### src/rtl/hw_timer_pkg.sv
// Shared types, constants and BCD/segment helpers for the countdown timer.
package hw_timer_pkg;

    typedef enum logic [1:0] {StIdle, StRun, StPause, StAlarm} timer_state_e;

    localparam logic [1:0] FieldSec  = 2'b00;
    localparam logic [1:0] FieldMin  = 2'b01;
    localparam logic [1:0] FieldHour = 2'b10;
    localparam logic [1:0] FieldNone = 2'b11;

    localparam logic [7:0] SecMax  = 8'h59;
    localparam logic [7:0] MinMax  = 8'h59;
    localparam logic [7:0] HourMax = 8'h23;

    function automatic int unsigned cnt_width(input int unsigned n);
        return (n > 1) ? $clog2(n) : 1;
    endfunction

    // Active-low {g,f,e,d,c,b,a}.
    function automatic logic [6:0] bcd_to_seg(input logic [3:0] d);
        logic [6:0] s;
        case (d)
            4'd0:    s = 7'b1000000;
            4'd1:    s = 7'b1111001;
            4'd2:    s = 7'b0100100;
            4'd3:    s = 7'b0110000;
            4'd4:    s = 7'b0011001;
            4'd5:    s = 7'b0010010;
            4'd6:    s = 7'b0000010;
            4'd7:    s = 7'b1111000;
            4'd8:    s = 7'b0000000;
            4'd9:    s = 7'b0010000;
            default: s = 7'b0000110;
        endcase
        return s;
    endfunction

    // Two-digit BCD increment/decrement with wrap between 00 and max.
    function automatic logic [7:0] bcd_inc(input logic [7:0] v, input logic [7:0] max);
        logic [7:0] r;
        if (v == max) begin
            r = 8'h00;
        end else if (v[3:0] == 4'd9) begin
            r = {v[7:4] + 4'd1, 4'd0};
        end else begin
            r = {v[7:4], v[3:0] + 4'd1};
        end
        return r;
    endfunction

    function automatic logic [7:0] bcd_dec(input logic [7:0] v, input logic [7:0] max);
        logic [7:0] r;
        if (v == 8'h00) begin
            r = max;
        end else if (v[3:0] == 4'd0) begin
            r = {v[7:4] - 4'd1, 4'd9};
        end else begin
            r = {v[7:4], v[3:0] - 4'd1};
        end
        return r;
    endfunction

endpackage

### src/rtl/button_conditioner.sv
// Synchronizes and debounces one active-low push-button; emits a 1-cycle press pulse.
module button_conditioner
    import hw_timer_pkg::*;
#(
    parameter int unsigned DEBOUNCE_CYCLES = 500000
) (
    input  logic clk,
    input  logic rst,
    input  logic raw,
    output logic level,
    output logic press
);

    localparam int unsigned CntW = cnt_width(DEBOUNCE_CYCLES);
    localparam logic [CntW-1:0] CntMax = CntW'(DEBOUNCE_CYCLES - 1);

    logic [1:0]      sync_q;
    logic [CntW-1:0] cnt_q, cnt_d;
    logic            db_q, db_d;
    logic            db_dly_q;
    logic            press_q;

    // The counter only runs while the synchronized input disagrees with the accepted level.
    always_comb begin
        cnt_d = '0;
        db_d  = db_q;
        if (sync_q[1] != db_q) begin
            if (cnt_q == CntMax) begin
                db_d = sync_q[1];
            end else begin
                cnt_d = cnt_q + 1'b1;
            end
        end
    end

    always_ff @(posedge clk or posedge rst) begin
        if (rst) begin
            sync_q   <= 2'b11;
            cnt_q    <= '0;
            db_q     <= 1'b1;
            db_dly_q <= 1'b1;
            press_q  <= 1'b0;
        end else begin
            sync_q   <= {sync_q[0], raw};
            cnt_q    <= cnt_d;
            db_q     <= db_d;
            db_dly_q <= db_q;
            press_q  <= db_dly_q & ~db_q;
        end
    end

    assign level = db_q;
    assign press = press_q;

endmodule

### src/rtl/hw_countdown_timer.sv
// HH:MM:SS countdown timer with debounced buttons, 7-segment display, status LEDs and buzzer.
module hw_countdown_timer
    import hw_timer_pkg::*;
#(
    parameter int unsigned CLK_HZ           = 50000000,
    parameter int unsigned DEBOUNCE_CYCLES  = 500000,
    parameter int unsigned BUZZ_HALF_CYCLES = 25000,
    parameter int unsigned ALARM_SEC        = 5
) (
    input  logic       clk_clk,
    input  logic       reset_reset,
    input  logic [3:0] botones,
    input  logic [3:0] swtich,
    output logic       buzzer,
    output logic [2:0] led,
    output logic [6:0] seg0,
    output logic [6:0] seg1,
    output logic [6:0] seg2,
    output logic [6:0] seg3,
    output logic [6:0] seg4,
    output logic [6:0] seg5
);

    localparam int unsigned PrescW = cnt_width(CLK_HZ);
    localparam int unsigned AlarmW = cnt_width(ALARM_SEC);
    localparam int unsigned BuzzW  = cnt_width(BUZZ_HALF_CYCLES);
    localparam logic [PrescW-1:0] PrescMax = PrescW'(CLK_HZ - 1);
    localparam logic [AlarmW-1:0] AlarmMax = AlarmW'(ALARM_SEC - 1);
    localparam logic [BuzzW-1:0]  BuzzMax  = BuzzW'(BUZZ_HALF_CYCLES - 1);

    logic [3:0] btn_level, btn_press;
    logic [3:0] sw_s1_q, sw_s2_q;

    for (genvar i = 0; i < 4; i++) begin : g_btn
        button_conditioner #(
            .DEBOUNCE_CYCLES(DEBOUNCE_CYCLES)
        ) u_btn (
            .clk  (clk_clk),
            .rst  (reset_reset),
            .raw  (botones[i]),
            .level(btn_level[i]),
            .press(btn_press[i])
        );
    end

    logic unused_sig;
    assign unused_sig = ^{btn_level, sw_s2_q[2]};

    timer_state_e      state_q, state_d;
    logic [7:0]        sec_q, sec_d, min_q, min_d, hour_q, hour_d;
    logic [PrescW-1:0] presc_q, presc_d;
    logic [AlarmW-1:0] alarm_cnt_q, alarm_cnt_d;
    logic [BuzzW-1:0]  buzz_cnt_q, buzz_cnt_d;
    logic              buzz_ph_q, buzz_ph_d;
    logic              buzzer_d;
    logic [2:0]        led_d;

    logic       ev_clear, ev_start, ev_inc, ev_dec, any_press;
    logic       tick, time_zero, dn_zero;
    logic [1:0] fsel;
    logic       mute;
    logic [7:0] adj_sec, adj_min, adj_hour;
    logic [7:0] dn_sec, dn_min, dn_hour;

    assign fsel = sw_s2_q[1:0];
    assign mute = sw_s2_q[3];

    // Only the highest-priority pending press is acted on.
    assign ev_clear  = btn_press[1];
    assign ev_start  = btn_press[0] & ~btn_press[1];
    assign ev_inc    = btn_press[2] & ~|btn_press[1:0];
    assign ev_dec    = btn_press[3] & ~|btn_press[2:0];
    assign any_press = |btn_press;

    assign tick      = (presc_q == PrescMax);
    assign time_zero = ({hour_q, min_q, sec_q} == 24'h0);
    assign dn_zero   = ({dn_hour, dn_min, dn_sec} == 24'h0);

    always_comb begin
        adj_sec  = sec_q;
        adj_min  = min_q;
        adj_hour = hour_q;
        if (ev_inc || ev_dec) begin
            case (fsel)
                FieldSec:  adj_sec  = ev_inc ? bcd_inc(sec_q, SecMax)   : bcd_dec(sec_q, SecMax);
                FieldMin:  adj_min  = ev_inc ? bcd_inc(min_q, MinMax)   : bcd_dec(min_q, MinMax);
                FieldHour: adj_hour = ev_inc ? bcd_inc(hour_q, HourMax) : bcd_dec(hour_q, HourMax);
                default: ;
            endcase
        end
    end

    // One-second decrement with borrow rippling from seconds into minutes and hours.
    always_comb begin
        dn_sec  = sec_q;
        dn_min  = min_q;
        dn_hour = hour_q;
        if (sec_q != 8'h00) begin
            dn_sec = bcd_dec(sec_q, SecMax);
        end else begin
            dn_sec = SecMax;
            if (min_q != 8'h00) begin
                dn_min = bcd_dec(min_q, MinMax);
            end else begin
                dn_min  = MinMax;
                dn_hour = bcd_dec(hour_q, HourMax);
            end
        end
    end

    always_comb begin
        state_d     = state_q;
        sec_d       = sec_q;
        min_d       = min_q;
        hour_d      = hour_q;
        presc_d     = presc_q;
        alarm_cnt_d = alarm_cnt_q;
        buzz_cnt_d  = buzz_cnt_q;
        buzz_ph_d   = buzz_ph_q;
        unique case (state_q)
            StIdle: begin
                presc_d = '0;
                if (ev_clear) begin
                    {hour_d, min_d, sec_d} = 24'h0;
                end else if (ev_start) begin
                    if (!time_zero) state_d = StRun;
                end else begin
                    {hour_d, min_d, sec_d} = {adj_hour, adj_min, adj_sec};
                end
            end
            StRun: begin
                if (ev_clear) begin
                    state_d = StIdle;
                    {hour_d, min_d, sec_d} = 24'h0;
                    presc_d = '0;
                end else if (ev_start) begin
                    state_d = StPause;
                end else begin
                    presc_d = tick ? '0 : presc_q + 1'b1;
                    if (tick) begin
                        {hour_d, min_d, sec_d} = {dn_hour, dn_min, dn_sec};
                        if (dn_zero) begin
                            state_d     = StAlarm;
                            alarm_cnt_d = '0;
                            buzz_cnt_d  = '0;
                            buzz_ph_d   = 1'b0;
                        end
                    end
                end
            end
            StPause: begin
                if (ev_clear) begin
                    state_d = StIdle;
                    {hour_d, min_d, sec_d} = 24'h0;
                    presc_d = '0;
                end else if (ev_start) begin
                    if (!time_zero) begin
                        state_d = StRun;
                        presc_d = '0;
                    end
                end else begin
                    {hour_d, min_d, sec_d} = {adj_hour, adj_min, adj_sec};
                end
            end
            StAlarm: begin
                presc_d = tick ? '0 : presc_q + 1'b1;
                if (buzz_cnt_q == BuzzMax) begin
                    buzz_cnt_d = '0;
                    buzz_ph_d  = ~buzz_ph_q;
                end else begin
                    buzz_cnt_d = buzz_cnt_q + 1'b1;
                end
                if (any_press) begin
                    state_d = StIdle;
                    presc_d = '0;
                end else if (tick) begin
                    if (alarm_cnt_q == AlarmMax) begin
                        state_d = StIdle;
                        presc_d = '0;
                    end else begin
                        alarm_cnt_d = alarm_cnt_q + 1'b1;
                    end
                end
            end
            default: state_d = StIdle;
        endcase
    end

    always_comb begin
        led_d = 3'b000;
        unique case (state_d)
            StIdle:  led_d = 3'b000;
            StRun:   led_d = 3'b001;
            StPause: led_d = 3'b010;
            StAlarm: led_d = 3'b100;
            default: led_d = 3'b000;
        endcase
    end

    assign buzzer_d = (state_d == StAlarm) & buzz_ph_d & ~mute;

    always_ff @(posedge clk_clk or posedge reset_reset) begin
        if (reset_reset) begin
            sw_s1_q     <= 4'h0;
            sw_s2_q     <= 4'h0;
            state_q     <= StIdle;
            sec_q       <= 8'h00;
            min_q       <= 8'h00;
            hour_q      <= 8'h00;
            presc_q     <= '0;
            alarm_cnt_q <= '0;
            buzz_cnt_q  <= '0;
            buzz_ph_q   <= 1'b0;
            buzzer      <= 1'b0;
            led         <= 3'b000;
            seg0        <= 7'b1000000;
            seg1        <= 7'b1000000;
            seg2        <= 7'b1000000;
            seg3        <= 7'b1000000;
            seg4        <= 7'b1000000;
            seg5        <= 7'b1000000;
        end else begin
            sw_s1_q     <= swtich;
            sw_s2_q     <= sw_s1_q;
            state_q     <= state_d;
            sec_q       <= sec_d;
            min_q       <= min_d;
            hour_q      <= hour_d;
            presc_q     <= presc_d;
            alarm_cnt_q <= alarm_cnt_d;
            buzz_cnt_q  <= buzz_cnt_d;
            buzz_ph_q   <= buzz_ph_d;
            buzzer      <= buzzer_d;
            led         <= led_d;
            seg0        <= bcd_to_seg(sec_q[3:0]);
            seg1        <= bcd_to_seg(sec_q[7:4]);
            seg2        <= bcd_to_seg(min_q[3:0]);
            seg3        <= bcd_to_seg(min_q[7:4]);
            seg4        <= bcd_to_seg(hour_q[3:0]);
            seg5        <= bcd_to_seg(hour_q[7:4]);
        end
    end

endmodule
### config.mk
export PLATFORM = ihp-sg13g2
export DESIGN_NAME = hw_countdown_timer
export DESIGN_NICKNAME = d
export VERILOG_FILES = /design/src/rtl/hw_timer_pkg.sv /design/src/rtl/button_conditioner.sv /design/src/rtl/hw_countdown_timer.sv
export SDC_FILE = /design/constraint.sdc
export NUM_CORES = 1
export LEC_CHECK = 0
export BUFFER_PORTS_ARGS = -buffer_cell sg13g2_buf_1
export CAP_MARGIN = 20
export CORE_ASPECT_RATIO = 0.75
export CORE_MARGIN = 18
export CORE_UTILIZATION = 52
export DETAILED_ROUTE_END_ITERATION = 10
export PLACE_DENSITY = 0.71
export RECOVER_POWER = 50
export SYNTH_ARGS = -nofsm -noshare
export SYNTH_HDL_FRONTEND = slang
export SYNTH_SLANG_ARGS = --single-unit
### constraint.sdc
create_clock -name clk_clk -period 11.15 [get_ports clk_clk]
set_clock_uncertainty 0.15 [all_clocks]
set_input_delay 1.6725 -clock clk_clk [delete_from_list [all_inputs] [get_ports clk_clk]]
set_output_delay 1.6725 -clock clk_clk [all_outputs]
set_load 0.01 [all_outputs]
==> Word level (Yosys, flattened, before mapping) <==
Memories as Yosys holds them, arrays and structs flattened. A register that Yosys moved wholly into a read port is not among the register bits.
Index checks and enable logic that the tools add are counted.
{ "word_totals": {"output_inout_bits": 46, "rom_bits": 672, "inputBits": 10, "word_cells": 250, "regBits": 179, "n_memories": 6} }
{ "op_classes": {"reduce_logical": 35, "mux": 95, "bitwise": 16, "addsub": 19, "eq_ne": 44} }
{ "memory_table": {"columns": ["name", "depth", "width", "rd", "rd_clocked_by_memory_dff", "write_ports", "line_no", "text"], "rows": [
  ["(name not given)", 16, 7, 1, 1, 0, "hw_timer_pkg.sv:22", "case (d)"],
  ["(name not given)", 16, 7, 1, 1, 0, "hw_timer_pkg.sv:22", null],
  ["(name not given)", 16, 7, 1, 1, 0, "hw_timer_pkg.sv:22", null],
  ["(name not given)", 16, 7, 1, 1, 0, "hw_timer_pkg.sv:22", null],
  ["(name not given)", 16, 7, 1, 1, 0, "hw_timer_pkg.sv:22", null],
  ["(name not given)", 16, 7, 1, 1, 0, "hw_timer_pkg.sv:22", null]
]} }
{ "op_table": {"columns": ["operator", "n"], "rows": [
  ["$mux W8", 41],
  ["$mux W26", 9],
  ["$mux W19", 8],
  ["$pmux W26 S4", 1],
  ["$add A19 B1 Y19 const B", 4],
  ["$eq A19 B19 Y1 const B", 4],
  ["$mux W15", 5],
  ["$logic_not A24 Y1", 2],
  ["$pmux W8 S2", 3],
  ["$pmux W15 S2", 1],
  ["$add A26 B1 Y26 const B", 1],
  ["$eq A26 B26 Y1 const B", 1],
  ["$add A4 B1 Y4 const B", 6],
  ["$logic_not A8 Y1", 3],
  ["$sub A4 B1 Y4 const B", 6],
  ["$mux W2", 11],
  ["$mux W3", 7],
  ["$reduce_and A7 Y1", 3],
  ["$reduce_and A6 Y1", 3],
  ["$eq A8 B7 Y1 const B", 2],
  ["$reduce_bool A8 Y1", 2],
  ["$add A15 B1 Y15 const B", 1],
  ["$eq A15 B15 Y1 const B", 1],
  ["$ne A3 B2 Y1 const B", 5],
  ["29 further kinds", 79]
]} }

==> Logic depth before layout (Yosys ltp) <==
Gate-level depths: netlist of run 1.
{ "depth": {"word_depth": 14, "ltp_mapped": 13, "ltp_nobuf": 9} }

==> By module <==
A second synthesis of run 1 with hierarchy kept.
{ "hier_totals": {"hier_cells": 1399, "hier_area_um2": 21848.1} }
{ "by_module_without_submodules": {"columns": ["module", "cells_per_inst", "seq_area_each_um2", "instances", "area_per_inst_um2"], "rows": [
  ["hw_countdown_timer", 955, 6025.6, 1, 13666.9],
  ["button_conditioner at g_btn[1].u_btn ...", 111, 1175.7, 3, 2048.5],
  ["button_conditioner at g_btn[0].u_btn", 111, 1175.7, 1, 2035.8]
]} }

==> Least setup slack after synthesis of run 1 <==
OpenSTA, ideal clock, no wires.
{ "synth_timing": {"path_kind": "register to output", "start": "reg seg0[6]", "end": "out seg0[6]", "path_slack_ns": 9.131, "path_buffers": 0, "arrival_ns": 0.197, "t_required_ns": 9.328, "stages_incl_launch_ff": 2, "cell_sequence": "dfrbpq_1 > inv_1"} }
{ "synth_rtl": {"columns": ["item", "line_no", "text"], "rows": [
  ["start, declared", "hw_countdown_timer.sv:16", "output logic [6:0] seg0,"]
]} }
No word-level cell between the ends.

==> out/qor.yml, run 1 <==
slew_violations: 0
synth_seq_cells: 219
fp.dieH_um: 212
max-cap-violations: 0
synthFlopType: "dfrbpq_1"
relSlewSlack_pct: 80.4
critPathMaxFanout: 8
period_needed_ns: 3.01
timing.fmax_mhz: 332
worst_pin_slew_ns: 0.492
grt_pass1_wl_um: 55500
rsz0062_at_grt: "false"
critPathKind: "input pin to asynchronous set/reset pin"
finalSetupTns_ns: 0
layout_common_cells: "dfrbpq_1 (219), nor2_1 (175), buf_1 (153)"
leakage_nw: 1230
rows: 46
worst_ep_required_time_ns: 11.13
num_vias: 9032
status: "finished clean"
crit_path_end_kind: "asynchronous set/reset pin"
drv_fanout: 0
io_pins: 56
place_congestion: 0.460
post_drt_wl_per_cell_um: 23.5
num-fill-cells: 2221
hp-class: "flop to flop"
ir_drop_mv: 1.62
io_buffers: 54
die_area_sq_mm: 0.0575
grt_pass1_vias: 9232
ctsResizeCount: 0
worstPathCellList: "buf_1 -> inv_1 -> buf_1 -> buf_1 -> buf_1 -> buf_1 -> buf_1"
insertedDiodeCount: 0
setup.worst_path.start_class: "input pin"
finalSetupViolCount: 0
grt_max_degree: 9
p_total_mw: 1.72
synth_seq_area_share_pct: 49.8
syn_nets: 1367
tap_cells: 0
cp_top_family: "buffers and inverters"
drc: 0
synth.distinct_cells: 36
cts_hold_buf: 0
die_w_um: 271
crit_arrival_ns: 2.99
crit_top_cell: "buf_1"
track_usage_pct: 7.61
crit_buf_inv: 7
finalHoldViolations: 0
vias_per_cell: 6.35
cts_tree: "done"
clk_latency_ns: 0.31
postCtsSetupBuffers: 0
drt_iter0_drc: 460
final_nets: 1434
drtPass1Iterations: 5
synth_area_sq_mm: 0.0215
grt_overflow: 0
drt-total-wl_um: 33400
syn-instance-count: 1357
p_per_area_mw_per_mm2: 75.1
yosys_warnings: 1
numCtsBuffers: 33
final_common_cell: "dfrbpq_1"
ctsLongestPathBuffers: 3
start_util_pct: 52.9
cp_slowest_cell: "buf_1"
syn_area_per_cell_sq_um: 15.9
hpwl_um: 25000
min_period_over_period_pct: 27.0
core_sq_mm: 0.0407
antenna_left: 0
clkTransAtPathRegs_ns: 0.03
h-tree-depth: 2
drive_gt1_share_pct: 3.02
cts.sinks: 219
clock-root-buffer: "buf_8"
antenna_found_initial: 0
critical-path-max-stage-delay_ns: 0.25
syn_to_final_growth_pct: 6.06
[power by group]
| group | internal (mW) | switching (mW) |
|---|---|---|
| logic | 0.00471 | 0.0140 |
| clock network | 0.408 | 0.216 |
| registers | 1.07 | 0.00298 |
| total | 1.48 | 0.233 |
[final timing paths]
kind                                   from    endpoint  slack [ns]  depth (start not counted)
min in group asynchronous       reset_reset  sw_s1_q[3]        1.53                          2
worst min-delay path             sw_s1_q[1]  sw_s2_q[1]        0.04                          0
worst min register to register   sw_s1_q[1]  sw_s2_q[1]        0.04                          0
worst max-delay path            reset_reset    min_q[3]        8.14                          7
worst max register to register     min_q[2]  presc_q[9]        8.44                          9
max in group clk_clk               min_q[2]  presc_q[9]        8.44                          9
[final cells by class]
cell class              count  area, sq um  area share [%]
inverters                  91          495            2.17
multi-input cells         926         9060            39.7
flip-flops and latches    219        10700            47.0
clock buffers              34         1430            6.28
repair buffers            153         1110            4.86
[per-stage QoR]
stage          utilization, %  area (sq um)  worst slack, ns  cells  hold slack (ns)
2_1_floorplan               -         21500             5.41   1357           0.0336
3_3_place_gp             52.6         21400             7.82   1389           0.0344
3_5_place_dp             52.6         21400             7.78   1389           0.0356
4_1_cts                  56.2         22900             8.12   1423           0.0433
5_1_grt                  56.1         22800             7.98   1423           0.0520
6_report                 56.1         22800             8.14   1423           0.0434
[flip-flops by register name, indices dropped and copies added, names as in the netlist, 8 cells and up]
signal / flops
g_btn.u_btn.cnt_q: 76
buzz_cnt_q: 15
hour_q: 8
sec_q: 8
g_btn.u_btn.sync_q: 8
min_q: 8
presc_q: 26
[kinds of logic (layout without fill, tap and decap cells)]
kind of cell | count (synthesis) | in the layout | share of synthesized area [%]
AO/OA/AOI/OAI | 259 | 259 | 11.5
XOR/XNOR | 98 | 98 | 6.61
buffers and inverters | 212 | 278 | 7.89
flip-flops | 219 | 219 | 49.8
multiplexers | 8 | 8 | 0.674
AND/OR/NAND/NOR | 561 | 561 | 23.5
[per-layer routing]
layer | vias to the layer above | wire (um) | track usage, %
Metal1 | 4843 | - | -
Metal2 | 3992 | 16900 | 17.9
Metal3 | 190 | 15500 | 12.9
Metal4 | 7 | 942 | 0.120
Metal5 | - | 60 | 0
[synthesized netlist by cell type, types with 21 or more instances]
| cell type | count | share of area [%] |
|---|---|---|
| xnor2_1 | 58 | 3.9 |
| xor2_1 | 40 | 2.7 |
| nor4_1 | 27 | 1.4 |
| buf_1 | 80 | 2.7 |
| nor3_1 | 39 | 1.6 |
| nand3_1 | 53 | 2.2 |
| nand2_1 | 84 | 2.8 |
| and4_1 | 21 | 1.4 |
| nand2b_1 | 25 | 1.1 |
| a21oi_1 | 79 | 3.3 |
| buf_2 | 21 | 0.88 |
| dfrbpq_1 | 219 | 50 |
| inv_1 | 90 | 2.3 |
| and2_1 | 29 | 1.2 |
| o21ai_1 | 138 | 5.8 |
| nand4_1 | 32 | 1.6 |
| nor2_1 | 174 | 5.9 |
Power figures use the tool's default switching activity.
==> run 2: changes to the inputs <==
--- a/config.mk
+++ b/config.mk
@@ -11,7 +11,7 @@
 export CORE_MARGIN = 18
 export CORE_UTILIZATION = 52
 export DETAILED_ROUTE_END_ITERATION = 10
-export PLACE_DENSITY = 0.71
+export PLACE_DENSITY = 0.74
 export RECOVER_POWER = 50
 export SYNTH_ARGS = -nofsm -noshare
 export SYNTH_HDL_FRONTEND = slang
==> constraint.sdc (replaced) <==
create_clock -name clk_clk -period 2.7 [get_ports clk_clk]
set_clock_uncertainty 0.15 [all_clocks]
set_input_delay 0.405 -clock clk_clk [delete_from_list [all_inputs] [get_ports clk_clk]]
set_output_delay 0.405 -clock clk_clk [all_outputs]
set_load 0.01 [all_outputs]
==> run 2 against run 1 <==
Final cell count is 1.1% higher; register-to-register slack worse by 7.9 ns; non-clock buffer count increased by 15; sequential cell count unchanged; global-route usage increased by 0.20 points; die area unchanged; final area increased by 0.64%; worst setup slack worse by 7.6 ns; clock power rose to 4.1 times the previous value; hold slack worse by 0.0072 ns; core utilization increased by 0.36 points; critical path type is now flop to flop.
==> out/qor.yml, run 2 (synthesis gave the netlist of run 1 again) <==
status: "finished clean"
max-cap-violations: 0
whs_ns: 0.0362
largest_register_ffs: 76
postCtsSetupBuffers: 0
p_switching_uw: 969
place_congestion: 0.462
tap_cells: 0
cts_tree: "done"
core_sq_mm: 0.0407
min_period_over_period_pct: 81.0
hpwl_um: 25700
syn_to_final_growth_pct: 6.74
leakage_nw: 1230
place_area_sq_mm: 0.0216
layout_common_cells: "dfrbpq_1 (219), nor2_1 (174), buf_1 (168)"
grt_overflow: 0
ctsResizeCount: 0
internal_power_mw: 6.12
rr_worst_depth: 10
h-tree-depth: 2
comb_power_share_pct: 1.1
die_area_sq_mm: 0.0575
period_needed_ns: 2.19
cts.sinks: 219
grt_pass1_wl_um: 56600
die_w_um: 271
setup.worst_path.start_class: "flop"
grt_max_degree: 9
final_common_cell: "dfrbpq_1"
holdCritStartpoint: "swtich[0]"
slew_violations: 0
relSlewSlack_pct: 82.8
finalHoldViolations: 0
min_path_cells: 1
worst_ep_required_time_ns: 2.73
post_drt_wl_per_cell_um: 23.8
rsz0062_at_grt: "false"
regMostFlops: "g_btn.u_btn.cnt_q"
antenna_found_initial: 0
numCtsBuffers: 33
crit_path_end_kind: "flop"
drive_gt1_share_pct: 3.41
drc: 0
drtPass1Iterations: 5
crit_arrival_ns: 2.21
fp.dieH_um: 212
finalSetupViolCount: 0
wl_metal3_um: 15700
min_to: "sw_s1_q[0]"
critPathKind: "flop to flop"
io_pins: 56
final_nets: 1449
worst_pin_slew_ns: 0.431
start_util_pct: 52.9
antenna_left: 0
cts_hold_buf: 0
rows: 46
p_per_area_mw_per_mm2: 308
dpl.cell_count: 1404
hp-class: "input pin to flop"
insertedDiodeCount: 0
critPathMaxFanout: 8
num-fill-cells: 2157
timing.fmax_mhz: 457
num_vias: 9378
regToRegSetupSlack_ns: 0.51
finalSetupTns_ns: 0
swShare_pct: 13.7
drt_iter0_drc: 589
grt_pass1_vias: 9279
drt-total-wl_um: 34300
r2r-end: "buzz_cnt_q[13]"
p_seq_share_pct: 62.4
ctsLongestPathBuffers: 3
reg_top3: "g_btn.u_btn.cnt_q (76), presc_q (26), buzz_cnt_q (15)"
clkTransAtPathRegs_ns: 0.03
drv_fanout: 0
wl_metal4_um: 1140
reg2reg_from: "min_q[2]"
pwr-share-clk_pct: 36.4
io_buffers: 54
clk_latency_ns: 0.30
vias_per_cell: 6.52
track_usage_pct: 7.81
clock-root-buffer: "buf_8"
finalNonFillerCells: 1438
ir_drop_mv: 6.27
metal2_length_um: 17400
final_area_sq_mm: 0.0230
[run 2: how the worst max path moves through the flow]
stage                           start             end  slack, ns  cells after the start
after floorplan           reset_reset  alarm_cnt_q[0]       0.06                      1
after global placement       sec_q[2]      presc_q[3]       0.59                     10
after detailed placement     sec_q[7]      presc_q[3]       0.53                     10
after CTS                    sec_q[7]      presc_q[3]       0.51                     10
after global routing         sec_q[7]      presc_q[3]       0.27                     10
final                        min_q[2]  buzz_cnt_q[13]       0.51                     10
[run 2: routing by layer]
layer | vias up | GRT usage, % | part of all wire [%]
Metal1 | 4886 | - | -
Metal2 | 4255 | 18.8 | 51
Metal3 | 233 | 13.0 | 46
Metal4 | 4 | 0.00751 | 3.3
Metal5 | - | 0 | 0.070
[run 2: stage by stage]
step | utilization, % | power, mW | worst slack, ns
final | 56.4 | 7.09 | 0.513
after global routing | 56.4 | 7.24 | 0.272
after CTS | 56.4 | 7.12 | 0.512
after detailed placement | 52.9 | 4.54 | 0.531
after global placement | 52.9 | 4.54 | 0.592
after floorplan | - | 4.53 | 0.0572
[run 2: worst max-delay path, stage by stage, from the launching register on]
cell and delay, ns:
dfrbpq_1 0.24, nor3_2 0.16, nand4_1 0.30, buf_1 0.16
o21ai_1 0.13, nand4_1 0.15, nor4_2 0.17, a21oi_1 0.14
nor2_2 0.15, buf_1 0.20, a21oi_1 0.10
[run 2: layout make-up]
cell class	count	area (sq um)	share of cell area, %
Multi-Input combinational cell	926	9100	39.6
Sequential cell	219	10700	46.7
Clock buffer	34	1430	6.24
Timing Repair Buffer	168	1220	5.31
Inverter	91	497	2.16
[run 2: power groups by stage]
| stage | sequential [mW] | clock, mW | combinational, mW |
|---|---|---|---|
| 2_1_floorplan | 4.47 | 0 | 0.0519 |
| 3_3_place_gp | 4.46 | 0 | 0.0819 |
| 3_5_place_dp | 4.46 | 0 | 0.0833 |
| 4_1_cts | 4.42 | 2.62 | 0.0839 |
| 5_1_grt | 4.42 | 2.73 | 0.0919 |
| 6_report | 4.42 | 2.58 | 0.0807 |
==> run 3: changes to the inputs <==
--- a/config.mk
+++ b/config.mk
@@ -5,13 +5,14 @@
 export SDC_FILE = /design/constraint.sdc
 export NUM_CORES = 1
 export LEC_CHECK = 0
+export ABC_AREA = 1
 export BUFFER_PORTS_ARGS = -buffer_cell sg13g2_buf_1
 export CAP_MARGIN = 20
 export CORE_ASPECT_RATIO = 0.75
 export CORE_MARGIN = 18
 export CORE_UTILIZATION = 52
 export DETAILED_ROUTE_END_ITERATION = 10
-export PLACE_DENSITY = 0.74
+export PLACE_DENSITY = 0.72
 export RECOVER_POWER = 50
 export SYNTH_ARGS = -nofsm -noshare
 export SYNTH_HDL_FRONTEND = slang
==> constraint.sdc (replaced) <==
create_clock -name clk_clk -period 2.1 [get_ports clk_clk]
set_clock_uncertainty 0.15 [all_clocks]
set_input_delay 0.315 -clock clk_clk [delete_from_list [all_inputs] [get_ports clk_clk]]
set_output_delay 0.315 -clock clk_clk [all_outputs]
set_load 0.01 [all_outputs]
==> run 3 against run 2 <==
The flow now finishes with violations (setup timing); power up 28%; clock-buffer cell count is the same; largest cell class unchanged; combinational power increased by 38%; highest routed layer unchanged; clock power is 29% higher; sequential share of layout area fell by 0.90 points; sequential cell count unchanged; synthesized area fell by 5.2%.
==> out/qor.yml, run 3 <==
crit_top_cell: "nand2_2"
die_w_um: 265
hp-class: "flop to flop"
ctsLongestPathBuffers: 3
clk_latency_ns: 0.30
grt_max_degree: 9
critical-path-max-stage-delay_ns: 0.18
drive_gt1_share_pct: 12.8
drc: 0
violations: "setup timing"
cts_tree: "done"
cp_slowest_cell: "dfrbpq_2"
critPathMaxFanout: 8
post_drt_wl_per_cell_um: 21.1
period_needed_ns: 2.10
largest_register_ffs: 76
ff_latch_area_sq_mm: 0.0107
rows: 45
fin_ws_ns: -0.00193
syn_area_per_cell_sq_um: 14.9
track_usage_pct: 7.92
synthFlopType: "dfrbpq_1"
num_vias: 9368
grt_pass1_wl_um: 54200
cts.sinks: 219
post-synth-top-count-cell: "dfrbpq_1"
syn_to_final_growth_pct: 14.9
place_congestion: 0.463
synth_area_leaders: "dfrbpq_1 (53%), nor2_1 (6.9%), nand2_1 (6.7%), nor3_1 (5.4%), inv_1 (5.2%)"
worstPathCellList: "nor2_2 -> nand3_1 -> buf_4 -> nor3_2 -> nand4_1 -> buf_4 -> buf_1 -> nand2_1 -> nand2_2 -> nor2_2 -> nand2_2 -> nor2_2 -> nand3_1 -> nand2_1 -> nand2_2 -> nand2_2 -> buf_8 -> buf_2 -> nand3_1 -> nand2_2"
drt-total-wl_um: 33600
status: "finished with violations"
regMostFlops: "g_btn.u_btn.cnt_q"
max-cap-violations: 0
vias_per_cell: 5.89
final_common_cell: "dfrbpq_1"
syn_nets: 1383
drv_fanout: 0
whs_ns: 0.0395
dpl.cell_count: 1515
synth_seq_cells: 219
tap_cells: 0
finalSetupViolCount: 1
yosysTopAreaCell: "dfrbpq_1"
grt_overflow: 0
synth.distinct_cells: 31
reg_top3: "g_btn.u_btn.cnt_q (76), presc_q (26), buzz_cnt_q (15)"
grt_pass1_vias: 9392
timing.fmax_mhz: 476
synth_seq_area_share_pct: 52.6
leakage_nw: 1100
start_util_pct: 52.6
finalNonFillerCells: 1591
rsz0062_at_grt: "true"
antenna_left: 0
synth_top_area_share_pct: 52.6
relSlewSlack_pct: 87.8
io_buffers: 54
syn-instance-count: 1373
fp.dieH_um: 208
post-place-ws_ns: -0.0219
clkTransAtPathRegs_ns: 0.03
numCtsBuffers: 33
ir_drop_mv: 6.19
antenna_found_initial: 0
h-tree-depth: 2
insertedDiodeCount: 0
min_period_over_period_pct: 100
slew_violations: 0
io_pins: 56
final_nets: 1602
synth_commonest_cells: "dfrbpq_1 (219), nor2_1 (195), inv_1 (194)"
finalSetupTns_ns: -0.00193
setup.worst_path.start_class: "flop"
worst_ep_required_time_ns: 2.13
num-fill-cells: 1979
crit_path_end_kind: "flop"
clock-root-buffer: "buf_8"
finalHoldViolations: 0
drt_iter0_drc: 420
drtPass1Iterations: 4
crit_arrival_ns: 2.13
hpwl_um: 25000
die_area_sq_mm: 0.0549
layout_common_cells: "dfrbpq_1 (218), buf_1 (199), inv_1 (193)"
yosys_warnings: 1
worst_pin_slew_ns: 0.307
multi_input_area_sq_mm: 0.00821
synth_area_sq_mm: 0.0204
core_sq_mm: 0.0388
p_per_area_mw_per_mm2: 389
critPathKind: "flop to flop"
fin_util_pct: 60.4
-- run 3: changes by cell type after synthesis, moves of 52 or more --
cell     previous run  this run
nand2_1            84       189
inv_1              90       194
nor3_1             39       121
o21ai_1           138        75
nand2_2             3        60
buf_1              80        28
-- run 3: repair_timing --
item / in CTS / in global routing
hold buffers: 7 / 0
cloned: 0 / 0
endpoints found under the setup margin: 16 / 72
setup buffers: 1 / 35
pin swaps: 1 / 36
gates resized for setup: 1 / 55
hold endpoints to repair: 7 / 0
-- run 3: stage by stage --
| stage | area (sq um) | power, mW |
|---|---|---|
| floorplan | 20400 | 5.79 |
| global placement | 21400 | 5.83 |
| detailed placement | 21400 | 5.83 |
| CTS | 23000 | 9.16 |
| global route | 23400 | 9.31 |
| finish | 23400 | 9.11 |
-- run 3: logic make-up after synthesis --
logic type | share of synthesized area, %
multiplexers | 0.356
XOR/XNOR | 0.996
AND/OR/NAND/NOR | 30.6
AO/OA/AOI/OAI | 7.52
buffers and inverters | 7.91
flip-flops | 52.6
-- run 3: worst max-delay path: cells and delay by family (launching register included) --
| family | cells | cell delay [ns] |
|---|---|---|
| simple gates | 15 | 1.15 |
| buf+inv | 5 | 0.50 |
| flops | 1 | 0.18 |
-- run 3: where the power goes --
part	switching, mW	internal [mW]	total (mW)
logic	0.0792	0.0313	0.111
registers	0.00999	5.67	5.68
clock network	1.15	2.17	3.32
total	1.24	7.87	9.11
-- run 3: layout make-up --
class                           instances  share of cell area (%)
Multi-Input combinational cell        909                    35.1
Timing Repair Buffer                  230                    8.37
Sequential cell                       219                    45.8
Clock buffer                           34                    6.12
Inverter                              199                    4.67
-- run 3: final timing paths --
| check | from | to | slack, ns | cells after the start |
|---|---|---|---|---|
| max | sec_q[0] | presc_q[25] | -0.002 | 20 |
| min | sw_s1_q[1] | sw_s2_q[1] | 0.04 | 0 |
| max reg2reg | sec_q[0] | presc_q[25] | -0.002 | 20 |
| min reg2reg | sw_s1_q[1] | sw_s2_q[1] | 0.04 | 0 |
| max in group asynchronous | reset_reset | g_btn[3].u_btn.cnt_q[4] | 0.83 | 5 |
| min in group asynchronous | reset_reset | g_btn[1].u_btn.cnt_q[3] | 0.41 | 3 |
-- run 3: metal layers --
layer   vias up  routed length [um]  track usage, %
Metal3      168               15200            13.5
Metal2     4173               17500            18.7
Metal1     5024                   -               -
Metal5        -                  23               0
Metal4        3                 850          0.0239
